--- src/rtl/axi_lite_arb_pkg.sv ---
// Shared types and constants for the AXI4-Lite round-robin arbiter.
package axi_lite_arb_pkg;

    typedef enum logic [2:0] {
        IDLE,
        WR_ADDR,
        WR_RESP,
        RD_ADDR,
        RD_RESP
    } state_e;

    localparam logic [1:0] RESP_OKAY   = 2'b00;
    localparam logic [1:0] RESP_SLVERR = 2'b10;

endpackage

--- src/rtl/rr_pick.sv ---
// Combinational round-robin pick: first request at or after ptr, wrapping circularly.
module rr_pick #(
    parameter int unsigned NUM_M = 2,
    parameter int unsigned IDX_W = (NUM_M > 1) ? $clog2(NUM_M) : 1
) (
    input  logic [NUM_M-1:0] req,
    input  logic [IDX_W-1:0] ptr,
    output logic [NUM_M-1:0] gnt,
    output logic [IDX_W-1:0] gnt_idx,
    output logic             any
);

    logic [NUM_M-1:0] masked;
    logic [NUM_M-1:0] cand;

    always_comb begin
        masked  = '0;
        gnt     = '0;
        gnt_idx = '0;
        for (int unsigned i = 0; i < NUM_M; i++) begin
            masked[i] = req[i] && (i >= 32'(ptr));
        end
        // Masked requests win; with none at or above ptr, wrap to the full request set.
        cand = (|masked) ? masked : req;
        any  = |req;
        // Walk downwards so the lowest set candidate is the last assignment.
        for (int i = int'(NUM_M) - 1; i >= 0; i--) begin
            if (cand[i]) begin
                gnt     = NUM_M'(1) << i;
                gnt_idx = IDX_W'(i);
            end
        end
    end

endmodule

--- src/rtl/axi_lite_rr_arbiter.sv ---
// Round-robin arbiter sharing one AXI4-Lite slave port among NUM_M masters,
// one complete write or read transaction at a time.
module axi_lite_rr_arbiter #(
    parameter int unsigned NUM_M  = 2,
    parameter int unsigned ADDR_W = 32,
    parameter int unsigned DATA_W = 32
) (
    input  logic                        clk,
    input  logic                        resetn,
    input  logic [NUM_M*ADDR_W-1:0]     m_awaddr,
    input  logic [NUM_M-1:0]            m_awvalid,
    output logic [NUM_M-1:0]            m_awready,
    input  logic [NUM_M*DATA_W-1:0]     m_wdata,
    input  logic [NUM_M*(DATA_W/8)-1:0] m_wstrb,
    input  logic [NUM_M-1:0]            m_wvalid,
    output logic [NUM_M-1:0]            m_wready,
    output logic [NUM_M*2-1:0]          m_bresp,
    output logic [NUM_M-1:0]            m_bvalid,
    input  logic [NUM_M-1:0]            m_bready,
    input  logic [NUM_M*ADDR_W-1:0]     m_araddr,
    input  logic [NUM_M-1:0]            m_arvalid,
    output logic [NUM_M-1:0]            m_arready,
    output logic [NUM_M*DATA_W-1:0]     m_rdata,
    output logic [NUM_M*2-1:0]          m_rresp,
    output logic [NUM_M-1:0]            m_rvalid,
    input  logic [NUM_M-1:0]            m_rready,
    output logic [ADDR_W-1:0]           s_axi_awaddr,
    output logic                        s_axi_awvalid,
    input  logic                        s_axi_awready,
    output logic [DATA_W-1:0]           s_axi_wdata,
    output logic [DATA_W/8-1:0]         s_axi_wstrb,
    output logic                        s_axi_wvalid,
    input  logic                        s_axi_wready,
    input  logic [1:0]                  s_axi_bresp,
    input  logic                        s_axi_bvalid,
    output logic                        s_axi_bready,
    output logic [ADDR_W-1:0]           s_axi_araddr,
    output logic                        s_axi_arvalid,
    input  logic                        s_axi_arready,
    input  logic [DATA_W-1:0]           s_axi_rdata,
    input  logic [1:0]                  s_axi_rresp,
    input  logic                        s_axi_rvalid,
    output logic                        s_axi_rready,
    output logic [$clog2(NUM_M)-1:0]    grant_id,
    output logic                        busy
);

    import axi_lite_arb_pkg::*;

    localparam int unsigned IDX_W  = $clog2(NUM_M);
    localparam int unsigned STRB_W = DATA_W / 8;

    state_e           state_q, state_d;
    logic [IDX_W-1:0] grant_q, grant_d;
    logic [IDX_W-1:0] rr_ptr_q, rr_ptr_d;
    logic             aw_done_q, aw_done_d;
    logic             w_done_q, w_done_d;

    logic [NUM_M-1:0] req;
    logic [NUM_M-1:0] pick_gnt;
    logic [IDX_W-1:0] pick_idx;
    logic             pick_any;
    logic             pick_write;
    logic [NUM_M-1:0] gsel;
    logic [IDX_W-1:0] next_ptr;
    logic             aw_hs, w_hs, b_hs, ar_hs, r_hs;

    assign req = (m_awvalid & m_wvalid) | m_arvalid;

    rr_pick #(
        .NUM_M (NUM_M),
        .IDX_W (IDX_W)
    ) u_rr_pick (
        .req     (req),
        .ptr     (rr_ptr_q),
        .gnt     (pick_gnt),
        .gnt_idx (pick_idx),
        .any     (pick_any)
    );

    // A master with both a write and a read pending is served the write first.
    always_comb begin
        pick_write = 1'b0;
        for (int unsigned i = 0; i < NUM_M; i++) begin
            if (pick_gnt[i]) pick_write = m_awvalid[i] & m_wvalid[i];
        end
    end

    assign gsel     = NUM_M'(1) << grant_q;
    assign next_ptr = (grant_q == IDX_W'(NUM_M - 1)) ? '0 : grant_q + IDX_W'(1);

    assign aw_hs = s_axi_awvalid & s_axi_awready;
    assign w_hs  = s_axi_wvalid & s_axi_wready;
    assign b_hs  = s_axi_bvalid & s_axi_bready;
    assign ar_hs = s_axi_arvalid & s_axi_arready;
    assign r_hs  = s_axi_rvalid & s_axi_rready;

    always_ff @(posedge clk) begin
        if (!resetn) begin
            state_q   <= IDLE;
            grant_q   <= '0;
            rr_ptr_q  <= '0;
            aw_done_q <= 1'b0;
            w_done_q  <= 1'b0;
        end else begin
            state_q   <= state_d;
            grant_q   <= grant_d;
            rr_ptr_q  <= rr_ptr_d;
            aw_done_q <= aw_done_d;
            w_done_q  <= w_done_d;
        end
    end

    always_comb begin
        state_d   = state_q;
        grant_d   = grant_q;
        rr_ptr_d  = rr_ptr_q;
        aw_done_d = aw_done_q;
        w_done_d  = w_done_q;
        unique case (state_q)
            IDLE: begin
                aw_done_d = 1'b0;
                w_done_d  = 1'b0;
                if (pick_any) begin
                    grant_d = pick_idx;
                    state_d = pick_write ? WR_ADDR : RD_ADDR;
                end
            end
            WR_ADDR: begin
                aw_done_d = aw_done_q | aw_hs;
                w_done_d  = w_done_q | w_hs;
                if (aw_done_d && w_done_d) state_d = WR_RESP;
            end
            // The pointer advances only on completion, so a long transaction keeps its turn.
            WR_RESP: begin
                if (b_hs) begin
                    state_d  = IDLE;
                    rr_ptr_d = next_ptr;
                end
            end
            RD_ADDR: begin
                if (ar_hs) state_d = RD_RESP;
            end
            RD_RESP: begin
                if (r_hs) begin
                    state_d  = IDLE;
                    rr_ptr_d = next_ptr;
                end
            end
            default: state_d = IDLE;
        endcase
    end

    always_comb begin
        m_awready     = '0;
        m_wready      = '0;
        m_bresp       = {NUM_M{RESP_OKAY}};
        m_bvalid      = '0;
        m_arready     = '0;
        m_rdata       = '0;
        m_rresp       = {NUM_M{RESP_OKAY}};
        m_rvalid      = '0;
        s_axi_awaddr  = '0;
        s_axi_awvalid = 1'b0;
        s_axi_wdata   = '0;
        s_axi_wstrb   = '0;
        s_axi_wvalid  = 1'b0;
        s_axi_bready  = 1'b0;
        s_axi_araddr  = '0;
        s_axi_arvalid = 1'b0;
        s_axi_rready  = 1'b0;
        grant_id      = grant_q;
        busy          = (state_q != IDLE);
        for (int unsigned i = 0; i < NUM_M; i++) begin
            if (gsel[i]) begin
                case (state_q)
                    WR_ADDR: begin
                        s_axi_awaddr  = m_awaddr[i*ADDR_W +: ADDR_W];
                        s_axi_awvalid = m_awvalid[i] & ~aw_done_q;
                        m_awready[i]  = s_axi_awready & ~aw_done_q;
                        s_axi_wdata   = m_wdata[i*DATA_W +: DATA_W];
                        s_axi_wstrb   = m_wstrb[i*STRB_W +: STRB_W];
                        s_axi_wvalid  = m_wvalid[i] & ~w_done_q;
                        m_wready[i]   = s_axi_wready & ~w_done_q;
                    end
                    WR_RESP: begin
                        s_axi_bready     = m_bready[i];
                        m_bvalid[i]      = s_axi_bvalid;
                        m_bresp[i*2 +: 2] = s_axi_bresp;
                    end
                    RD_ADDR: begin
                        s_axi_araddr  = m_araddr[i*ADDR_W +: ADDR_W];
                        s_axi_arvalid = m_arvalid[i];
                        m_arready[i]  = s_axi_arready;
                    end
                    RD_RESP: begin
                        s_axi_rready               = m_rready[i];
                        m_rvalid[i]                = s_axi_rvalid;
                        m_rdata[i*DATA_W +: DATA_W] = s_axi_rdata;
                        m_rresp[i*2 +: 2]          = s_axi_rresp;
                    end
                    default: ;
                endcase
            end
        end
    end

endmodule
--- config.mk ---
export PLATFORM = asap7
export DESIGN_NAME = axi_lite_rr_arbiter
export DESIGN_NICKNAME = d
export VERILOG_FILES = /design/src/rtl/axi_lite_arb_pkg.sv /design/src/rtl/rr_pick.sv /design/src/rtl/axi_lite_rr_arbiter.sv
export SDC_FILE = /design/constraint.sdc
export NUM_CORES = 1
export LEC_CHECK = 0
export ABC_AREA = 1
export BUFFER_PORTS_ARGS = -buffer_cell BUFx2_ASAP7_75t_R
export CORE_AREA = 2 2 11.3 16.1
export CORNER = TC
export CTS_CLUSTER_SIZE = 28
export DETAILED_ROUTE_END_ITERATION = 8
export DIE_AREA = 0 0 13.3 18.1
export PLACE_DENSITY = 0.87
export SETUP_SLACK_MARGIN = 20.0
export SYNTH_ARGS = -nofsm -noshare
export SYNTH_HDL_FRONTEND = slang
export SYNTH_SLANG_ARGS = --single-unit
export TNS_END_PERCENT = 100
--- constraint.sdc ---
# times in ps, capacitances in fF
create_clock -name clk -period 500 [get_ports clk]
set_clock_uncertainty 10 [all_clocks]
set_input_delay 25 -clock clk [delete_from_list [all_inputs] [get_ports clk]]
set_output_delay 25 -clock clk [all_outputs]
set_load 1 [all_outputs]
==> flow_summary_export.csv, run 1 <==
group,metric,value,unit
run_status,status,"finished, final reports clean",
finish,n_antenna_cell,0,
worst_setup_path,worstSetupStartpoint,"state_q[1]$_SDFFE_PN0P_",
grt,grt_pass1_wl,3.61,mm
logic_synthesis,syn_avg_cell_area,0.0910,um^2
logic_synthesis,synthCells,552,
sta,tightest_slew,178,ps
power,p_leak,85.3,nW
placement,port-buffer-count,441,
cts,cts_buffers,3,
logic_synthesis,ys_seq_area_share,4.07,%
grt,grtUsageTotal,12.0,%
cts,clkLatencyLatePin,46,ps
power,clkPwrFrac,3.8,%
route,vias_per_cell,6.17,
grt,grt_remaining_overflow,0,
finish,drive_gt1_share,71.0,%
sta,hold_violations,0,
route,ant_nets,0,
worst_setup_path,reg2reg_slack,156,ps
cts,cts_sinks,7,
finish,fill_cells,748,
grt,grt_max_degree,156,
placement,hpwl,2.26,mm
worst_setup_path,critPathLaunchType,"flop",
floorplanning,num_rows,51,
worst_setup_path,cp_max_fo,43,
sta,min_period_over_period,80.6,%
sta,worst_hold_slack,10.7,ps
finish,regArea,2.07,um^2
power,vdd_ir_drop_max,2.12,mV
floorplanning,start_util,39.5,%
power,switching_power,0.000226,W
finish,multi_input_area,42.9,um^2
finish,nets,1206,
worst_setup_path,r2r_cells,8,
power,power_frac_comb,89.3,%
floorplanning,ios,442,
power,p_int,0.000266,W
sta,relSlewSlack,44.4,%
logic_synthesis,synthDistinctLibCells,23,
sta,rsz0062_at_grt,"false",
cts,postCtsSetupRepairBufs,0,
route,drt_wl_total,2.56,mm
placement,place_inst,1049,
min_path,hold_end,"state_q[2]$_SDFFE_PN0P_",
placement,gp_congestion,0.602,
finish,final_cells,1054,
min_path,hold_depth,4,
min_path,hold_path_class,"in -> reg",
cts,clkTransAtPathRegs,12,ps
min_path,min_from,"s_axi_rvalid",
logic_synthesis,yosys_warnings,1,
logic_synthesis,syn_area,50.2,um^2
sta,setup_viol,0,
floorplanning,die_height,18.1,um
floorplanning,die_area,241,um^2
worst_setup_path,r2r-end,"state_q[1]$_SDFFE_PN0P_",
worst_setup_path,crit_arrival,368,ps
route,drc,0,
sta,period_needed,403,ps
cts,cts_tree,"built",
floorplanning,fp.dieW,13.3,um
job,maxCapViolCount,0,
worst_setup_path,r2r-start,"grant_id$_SDFFE_PN0P_",
logic_synthesis,syn-num-nets,805,
cts,cts_buffer_depth,2,
logic_synthesis,ys_seq_elements,7,
floorplanning,core,127,um^2
sta,final-max-slew-violation-count,0,
sta,fmax,2480,MHz
power,power_density,5970,mW/mm^2
route,wire_per_inst,2.43,um
worst_setup_path,critPathKind,"reg -> out",
route,first_pass_iters,4,
route,drtIter0Drc,154,
finish,area_delta_synth_final,64.3,%
grt,grt_pass1_vias,6242,
worst_setup_path,cp-end-kind,"primary output",
worst_setup_path,crit_required,465,ps
sta,setup_tns,0,ps
cts,htree_levels,1,
power,swShare,46.0,%
route,num_vias,6502,
power,pwr-share-seq,6.9,%
cts,cts-root-buf,"BUFx4",
==> synth_stat cells, drive strengths merged <==
cell / instances / area [um^2]
AND2: 204 / 17.8
AO21: 103 / 9.01
AND3: 82 / 7.17
BUF: 52 / 4.07
INV: 26 / 1.24
NAND2: 21 / 1.95
NOR2: 17 / 1.78
OAI21: 14 / 1.63
AOI21: 11 / 1.28
DFFHQN: 7 / 2.04
NAND3: 6 / 1.09
NOR3: 3 / 0.481
OA211: 2 / 0.233
OA21: 2 / 0.204
OR2: 1 / 0.0875
OR3: 1 / 0.0875
==> through the flow <==
| stage | power (W) | setup slack (ps) | cell area (um^2) | utilization [%] |
|---|---|---|---|---|
| 3_5_place_dp | 0.000477 | 152 | 82.0 | 64.5 |
| 3_3_place_gp | 0.000473 | 157 | 82.0 | 64.5 |
| 5_1_grt | 0.000516 | 83.1 | 82.5 | 64.9 |
| 4_1_cts | 0.000496 | 102 | 82.5 | 64.9 |
| 6_report | 0.000492 | 96.9 | 82.5 | 64.9 |
| 2_1_floorplan | 0.000364 | 238 | 50.2 | - |
==> worst max-delay path, stage by stage, from the launching register on <==
cell and delay (ps):
DFFHQNx1 78, NAND2x2 44, NOR2x2 62, BUFx3 64, AND2x2 36, BUFx2 20
==> worst max path at each step <==
| stage | end | slack [ps] | cells past startpoint |
|---|---|---|---|
| finish | s_axi_wdata[14] | 97 | 5 |
| CTS | s_axi_wdata[23] | 102 | 5 |
| global route | s_axi_wdata[11] | 83 | 5 |
| floorplan | rr_ptr_q$_SDFFE_PN0P_ | 238 | 7 |
| detailed placement | s_axi_wdata[23] | 152 | 5 |
| global placement | s_axi_wdata[2] | 157 | 5 |
==> power by group through the flow <==
stage	logic, W	registers (W)	clock network, W
6_report	0.000439	0.0000341	0.0000187
3_5_place_dp	0.000442	0.0000347	0
2_1_floorplan	0.000334	0.0000300	0
4_1_cts	0.000443	0.0000342	0.0000191
3_3_place_gp	0.000439	0.0000345	0
5_1_grt	0.000462	0.0000346	0.0000200
==> metal layers <==
layer / GRT usage, % / share of wire [%] / wire length [um] / up-vias
M7: 0 / 0 / 0 / -
M1: - / - / - / 2602
M5: 9.57 / 15 / 391 / 6
M6: 0.202 / 0.16 / 4 / 4
M3: 19.5 / 36 / 931 / 656
M4: 13.2 / 22 / 557 / 257
M2: 18.3 / 26 / 676 / 2977
==> state kept, by name, summed over array words and instances, names as in the netlist <==
register / count
aw_done_q: 1
w_done_q: 1
rr_ptr_q: 1
grant_id: 1
state_q: 3
==> placed cells by master, fill, tap and decap left out <==
| cell type | count |
|---|---|
| BUFx2 | 443 |
| AND2x2 | 204 |
| AO21x1 | 103 |
| AND3x1 | 82 |
| INVx1 | 20 |
| NAND2x1 | 19 |
| OAI21x1 | 14 |
| NOR2x1 | 12 |
| AOI21x1 | 11 |
| DFFHQNx1 | 6 |
| NAND3x1 | 5 |
| NOR2x2 | 5 |
| INVx2 | 4 |
| BUFx3 | 4 |
| NOR3x1 | 3 |
| BUFx4 | 3 |
| INVx4 | 2 |
| NAND2x2 | 2 |
| OA21x2 | 2 |
| OA211x2 | 2 |
| NAND3x2 | 1 |
| OR2x2 | 1 |
| OR3x1 | 1 |
| DFFHQNx3 | 1 |
| BUFx6f | 1 |
| BUFx10 | 1 |
==> area by class of cell <==
type                            count  share of cell area [%]
Sequential cell                     7                    2.51
Tap cell                          102                    3.61
Inverter                           26                    1.56
Timing Repair Buffer              448                    39.9
Multi-Input combinational cell    467                    52.0
Clock buffer                        4                   0.460
==> repair_timing <==
action                    CTS  global route
hold endpoints to repair    4             0
gates resized for setup     0             0
hold buffers                1             0
==> cell families (layout without fill, tap and decap cells) <==
logic type	Yosys count	in the layout	share of synthesized area, %
AND/OR/NAND/NOR	335	335	60.7
AO/OA/AOI/OAI	132	132	24.6
buffers and inverters	78	478	10.6
flip-flops	7	7	4.07
(Power assumes the default switching activity.)
==> run 2: changes to the inputs <==
--- a/config.mk
+++ b/config.mk
@@ -5,14 +5,14 @@
 export SDC_FILE = /design/constraint.sdc
 export NUM_CORES = 1
 export LEC_CHECK = 0
-export ABC_AREA = 1
+export ABC_AREA = 0
 export BUFFER_PORTS_ARGS = -buffer_cell BUFx2_ASAP7_75t_R
-export CORE_AREA = 2 2 11.3 16.1
+export CORE_AREA = 2 2 11.4 16.2
 export CORNER = TC
 export CTS_CLUSTER_SIZE = 28
 export DETAILED_ROUTE_END_ITERATION = 8
-export DIE_AREA = 0 0 13.3 18.1
-export PLACE_DENSITY = 0.87
+export DIE_AREA = 0 0 13.4 18.2
+export PLACE_DENSITY = 0.82
 export SETUP_SLACK_MARGIN = 20.0
 export SYNTH_ARGS = -nofsm -noshare
 export SYNTH_HDL_FRONTEND = slang
==> constraint.sdc (replaced) <==
# times in ps, capacitances in fF
create_clock -name clk -period 390 [get_ports clk]
set_clock_uncertainty 10 [all_clocks]
set_input_delay 19.5 -clock clk [delete_from_list [all_inputs] [get_ports clk]]
set_output_delay 19.5 -clock clk [all_outputs]
set_load 1 [all_outputs]
==> run 2 against run 1 <==
Sequential share of layout area is 0.13 points higher. Clock power is 33% higher. Setup slack lost 82 ps. Total power grew 24%. Synthesized cell count fell by 6.9%. First-iteration DRC count is 10% lower. Critical endpoint is now s_axi_awaddr[9].
==> flow_summary_export.csv, run 2 <==
group,metric,value,unit
run_status,status,"finished, final reports clean",
cts,clkTransAtPathRegs,13,ps
logic_synthesis,ys_seq_elements,7,
placement,port-buffer-count,441,
finish,drive_gt1_share,74.5,%
logic_synthesis,yosysMostFrequentCell,"AND2x2",
worst_setup_path,crit_required,361,ps
floorplanning,num_rows,52,
worst_setup_path,r2r_cells,6,
logic_synthesis,ys_seq_area_share,4.44,%
grt,grt_pass1_vias,5898,
route,vias_per_cell,6.17,
cts,cts-root-buf,"BUFx4",
finish,regMostFlops,"state_q",
worst_setup_path,reg2reg_slack,79,ps
floorplanning,ios,442,
placement,place_inst,1011,
worst_setup_path,crit_chain,"BUFx6f, AND2x2, AO21x1, AND2x2, BUFx2",
finish,area_delta_synth_final,70.6,%
placement,place_ws,75.8,ps
finish,final_cell_mix,"443 x BUFx2, 209 x AND2x2, 114 x AO21x1",
power,vdd_ir_drop_max,2.21,mV
floorplanning,core,131,um^2
sta,period_needed,375,ps
worst_setup_path,r2r-start,"grant_id$_SDFFE_PN0P_",
floorplanning,fp.dieW,13.4,um
job,maxCapViolCount,0,
worst_setup_path,setup.worst_path.end,"s_axi_awaddr[9]",
worst_setup_path,critPathKind,"reg -> out",
cts,clkLatencyLatePin,47,ps
route,drc,0,
logic_synthesis,syn-num-nets,767,
placement,gp_congestion,0.603,
finish,final_cells,1016,
power,fin_total_pwr,0.000613,W
cts,cts_sinks,7,
logic_synthesis,synthCells,514,
power,power_density,7810,mW/mm^2
sta,hold_violations,0,
worst_setup_path,worstSetupStartpoint,"grant_id$_SDFFE_PN0P_",
finish,n_antenna_cell,0,
worst_setup_path,crit_top_cell,"AND2x2",
worst_setup_path,cp-end-kind,"primary output",
sta,setup_viol,0,
placement,hpwl,2.22,mm
floorplanning,start_util,35.1,%
route,drt_wl_total,2.52,mm
worst_setup_path,max_stage_delay,98,ps
logic_synthesis,synth_largest_area_cell,"AND2x2",
logic_synthesis,synthDistinctLibCells,22,
sta,min_period_over_period,96.3,%
power,p_leak,83.5,nW
cts,cts_tree,"built",
grt,grt_remaining_overflow,0,
sta,tightest_slew,155,ps
grt,grt_pass1_wl,3.48,mm
logic_synthesis,synth_flop_cell,"DFFHQNx1",
logic_synthesis,syn_area,46.0,um^2
grt,grtUsageTotal,11.5,%
sta,fmax,2660,MHz
floorplanning,die_area,244,um^2
floorplanning,die_height,18.2,um
grt,grt_max_degree,76,
finish,regArea,2.07,um^2
route,ant_nets,0,
finish,fill_cells,768,
finish,largest_register_ffs,3,
sta,rsz0062_at_grt,"false",
logic_synthesis,syn_avg_cell_area,0.0895,um^2
route,first_pass_iters,3,
sta,setup_ws,14.6,ps
worst_setup_path,critPathLaunchType,"flop",
route,drtIter0Drc,138,
logic_synthesis,netlist.area_leader.share,39.8,%
cts,cts_resized,0,
sta,relSlewSlack,51.5,%
min_path,hold_path_class,"in -> reg",
logic_synthesis,ys_async_sr_fraction,0,%
cts,htree_levels,1,
sta,final-max-slew-violation-count,0,
route,num_vias,6271,
finish,mostFrequentLayoutCell,"BUFx2",
logic_synthesis,synthTopCellsByCount,"209 x AND2x2, 114 x AO21x1, 84 x AND3x1",
cts,postCtsSetupRepairBufs,0,
finish,multi_input_area,39.3,um^2
worst_setup_path,r2r-end,"state_q[1]$_SDFFE_PN0P_",
worst_setup_path,crit_arrival,346,ps
worst_setup_path,cpMaxStageDelayCell,"DFFHQNx3",
finish,nets,1166,
route,wire_per_inst,2.48,um
worst_setup_path,cp_max_fo,64,
cts,cts_buffers,3,
logic_synthesis,synth_area_leaders,"AND2x2 40%, AO21x1 22%, AND3x1 16%",
sta,setup_tns,0,ps
cts,cts_buffer_depth,2,
logic_synthesis,yosys_warnings,1,
[run 2: changes by cell type in the layout (fill, tap and decap cells not counted), moves of 4 or more]
cell     delta
INVx1      -13
NOR2x1     -10
AND2x2      +5
NOR2x2      -5
AOI21x1     -9
NAND2x1    -12
AND4x1      +5
OAI21x1    -13
BUFx6f      +6
AO21x1     +11
AND4x2      +5
BUFx3       -4
NAND3x1     -5
[run 2: kinds of logic (layout without fill, tap and decap cells)]
kind of cell / Yosys count / in the layout / synth area share [%]
buf+inv: 64 / 462 / 10.1
compound gates: 123 / 123 / 23.9
simple gates: 320 / 320 / 61.5
flops: 7 / 7 / 4.44
[run 2: worst min-delay path by stage]
stage	start	end	slack, ps	depth (start not counted)
4_1_cts	s_axi_rvalid	state_q[2]$_SDFFE_PN0P_	1	3
2_1_floorplan	resetn	state_q[2]$_SDFFE_PN0P_	12	2
5_1_grt	s_axi_rvalid	state_q[2]$_SDFFE_PN0P_	2	3
3_3_place_gp	resetn	grant_id$_SDFFE_PN0P_	41	2
6_report	s_axi_rvalid	state_q[2]$_SDFFE_PN0P_	2	3
3_5_place_dp	resetn	grant_id$_SDFFE_PN0P_	41	2
[run 2: layer usage]
metal / GRT usage, % / vias up / share of wire, % / wire [um]
M7: 0 / - / 0 / 0
M6: 0 / 0 / 0 / 0
M5: 8.31 / 2 / 14 / 356
M4: 12.8 / 240 / 23 / 580
M3: 18.6 / 662 / 36 / 907
M2: 18.3 / 2856 / 27 / 677
M1: - / 2511 / - / -
[run 2: repair_timing]
item,in CTS,in global routing
hold buffers,1,0
hold endpoints to repair,5,0
setup endpoints to repair,0,0
[run 2: critical path: cells and delay by family, from the launching register on]
| family | cells | cell delay (ps) |
|---|---|---|
| buf+inv | 2 | 59 |
| flops | 1 | 98 |
| simple gates | 2 | 71 |
| compound gates | 1 | 23 |
[run 2: stage by stage]
step	instance area, um^2	hold WS [ps]	utilization [%]
floorplan	46.0	11.8	-
global placement	78.0	41.0	59.5
detailed placement	78.0	41.2	59.5
CTS	78.5	0.999	59.8
global route	78.5	2.12	59.8
finish	78.5	1.51	59.8
[run 2: power by group]
part           internal (W)   total, W  leakage (nW)  switching, W
combinational      0.000300   0.000539          81.4      0.000239
clock             0.0000162  0.0000248         0.426    0.00000857
sequential        0.0000326  0.0000485          1.67     0.0000159
[run 2: cell type report]
type                            count  share of cell area, %
Clock buffer                        4                  0.483
Inverter                            9                  0.576
Multi-Input combinational cell    443                   50.1
Sequential cell                     7                   2.64
Tap cell                          104                   3.86
Timing Repair Buffer              449                   42.4
==> run 3: changes to the inputs <==
--- a/config.mk
+++ b/config.mk
@@ -13,7 +13,7 @@
 export DETAILED_ROUTE_END_ITERATION = 8
 export DIE_AREA = 0 0 13.4 18.2
 export PLACE_DENSITY = 0.82
-export SETUP_SLACK_MARGIN = 20.0
+export SETUP_SLACK_MARGIN = 50.0
 export SYNTH_ARGS = -nofsm -noshare
 export SYNTH_HDL_FRONTEND = slang
 export SYNTH_SLANG_ARGS = --single-unit
==> run 3 against run 2 <==
Clock power barely moved. Combinational power rose by 2%. Setup slack improved by 22 ps. Sequential power fell by 3%. Critical path type unchanged. Global-route usage barely moved. Count of clock-buffer cells in the layout did not move. Maximum frequency rose by 6.2%.
==> flow_summary_export.csv, run 3 (same netlist as run 2, synthesis figures left out) <==
group,metric,value,unit
run_status,status,"finished, final reports clean",
floorplanning,core,131,um^2
cts,cts_buffer_depth,2,
worst_setup_path,crit_arrival,324,ps
route,drtIter0Drc,157,
route,route.m3.wl,925,um
finish,n_antenna_cell,0,
placement,place_inst,1011,
finish,area_delta_synth_final,72.2,%
route,wl_m2,674,um
worst_setup_path,cp_max_fo,64,
sta,period_needed,353,ps
grt,grt_remaining_overflow,0,
placement,hpwl,2.22,mm
finish,largest_register_ffs,3,
cts,clkLatencyLatePin,47,ps
grt,grt_max_degree,76,
grt,grt_pass1_wl,3.49,mm
finish,final_cells,1019,
sta,hold_violations,0,
route,first_pass_iters,3,
placement,gp_congestion,0.603,
worst_setup_path,critPathLaunchType,"flop",
finish,nets,1169,
route,ant_nets,0,
cts,cts_tree,"built",
floorplanning,num_rows,52,
worst_setup_path,crit_required,361,ps
cts,cts_buffers,3,
finish,fin_area,79.2,um^2
route,vias_per_cell,6.17,
sta,fmax,2830,MHz
floorplanning,die_height,18.2,um
route,drc,0,
cts,cts-root-buf,"BUFx4",
floorplanning,ios,442,
finish,regMostFlops,"state_q",
cts,cts_sinks,7,
finish,fill_cells,764,
route,drt_wl_total,2.54,mm
route,m4WireLength,579,um
sta,setup_tns,0,ps
cts,clkTransAtPathRegs,13,ps
finish,final_cell_mix,"443 x BUFx2, 203 x AND2x2, 114 x AO21x1",
route,wire_per_inst,2.49,um
power,p_leak,84.8,nW
finish,regArea,2.11,um^2
power,power_density,7850,mW/mm^2
placement,port-buffer-count,441,
finish,post-route-util,60.4,%
sta,worst_hold_slack,0.374,ps
job,maxCapViolCount,0,
grt,grt_pass1_vias,5909,
floorplanning,fp.dieW,13.4,um
placement,dpl-instance-area,78.0,um^2
worst_setup_path,cp-end-kind,"primary output",
finish,mostFrequentLayoutCell,"BUFx2",
sta,final-max-slew-violation-count,0,
sta,rsz0062_at_grt,"true",
finish,multi_input_area,39.7,um^2
sta,min_period_over_period,90.6,%
sta,tightest_slew,154,ps
worst_setup_path,critPathKind,"reg -> out",
finish,drive_gt1_share,75.0,%
grt,grtUsageTotal,11.5,%
sta,relSlewSlack,52.0,%
min_path,hold_path_class,"in -> reg",
power,vdd_ir_drop_max,2.20,mV
cts,htree_levels,1,
floorplanning,die_area,244,um^2
route,num_vias,6288,
sta,setup_viol,0,
floorplanning,start_util,35.1,%
[run 3: changes by cell type in the layout (fill, tap and decap cells not counted), sizes merged]
cell	before	now
BUF	453	456
[run 3: final cells by class]
| class | count | share of cell area, % |
|---|---|---|
| clock buffers | 4 | 0.479 |
| inverters | 9 | 0.571 |
| multi-input cells | 443 | 50.1 |
| flip-flops and latches | 7 | 2.67 |
| well taps | 104 | 3.83 |
| repair buffers | 452 | 42.4 |
[run 3: metrics by stage]
step | setup slack, ps | total power, W
2_1_floorplan | 120 | 0.000444
3_3_place_gp | 76.8 | 0.000589
3_5_place_dp | 75.8 | 0.000592
4_1_cts | 60.1 | 0.000621
5_1_grt | 41.7 | 0.000650
6_report | 36.5 | 0.000622
[run 3: critical path, cell delays in order, from the launching register on]
cell      delay, ps
DFFHQNx3         85
BUFx6f           34
AND2x2           51
AO21x1           23
AND2x2           20
BUFx2            20
[run 3: per-layer routing]
metal  global-route usage, %  vias up
M6                         0        0
M7                         0        -
M3                      18.7      660
M1                         -     2517
M2                      18.4     2868
M4                      12.8      241
M5                      8.35        2
[run 3: what timing repair did]
| action | in CTS | in global routing |
|---|---|---|
| hold buffers | 1 | 0 |
| resized for setup | 2 | 9 |
| endpoints found under the setup margin | 99 | 43 |
| setup buffers | 3 | 0 |
| endpoints found under the hold margin | 5 | 0 |
| gates cloned | 0 | 0 |
[run 3: final timing paths]
check	startpoint	end	slack (ps)	cells after the start
min reg2reg	aw_done_q$_SDFFE_PN0P_	aw_done_q$_SDFFE_PN0P_	70	2
min	s_axi_rvalid	state_q[2]$_SDFFE_PN0P_	0.4	3
max reg2reg	state_q[2]$_SDFFE_PN0P_	rr_ptr_q$_SDFFE_PN0P_	94	6
max	grant_id$_SDFFE_PN0P_	s_axi_awaddr[6]	37	5
[run 3: report_power, final]
part           leakage, nW  switching, W  internal (W)
logic                 82.6      0.000244      0.000306
clock network        0.426    0.00000865     0.0000162
registers             1.82     0.0000136     0.0000335
total                 84.8      0.000266      0.000356
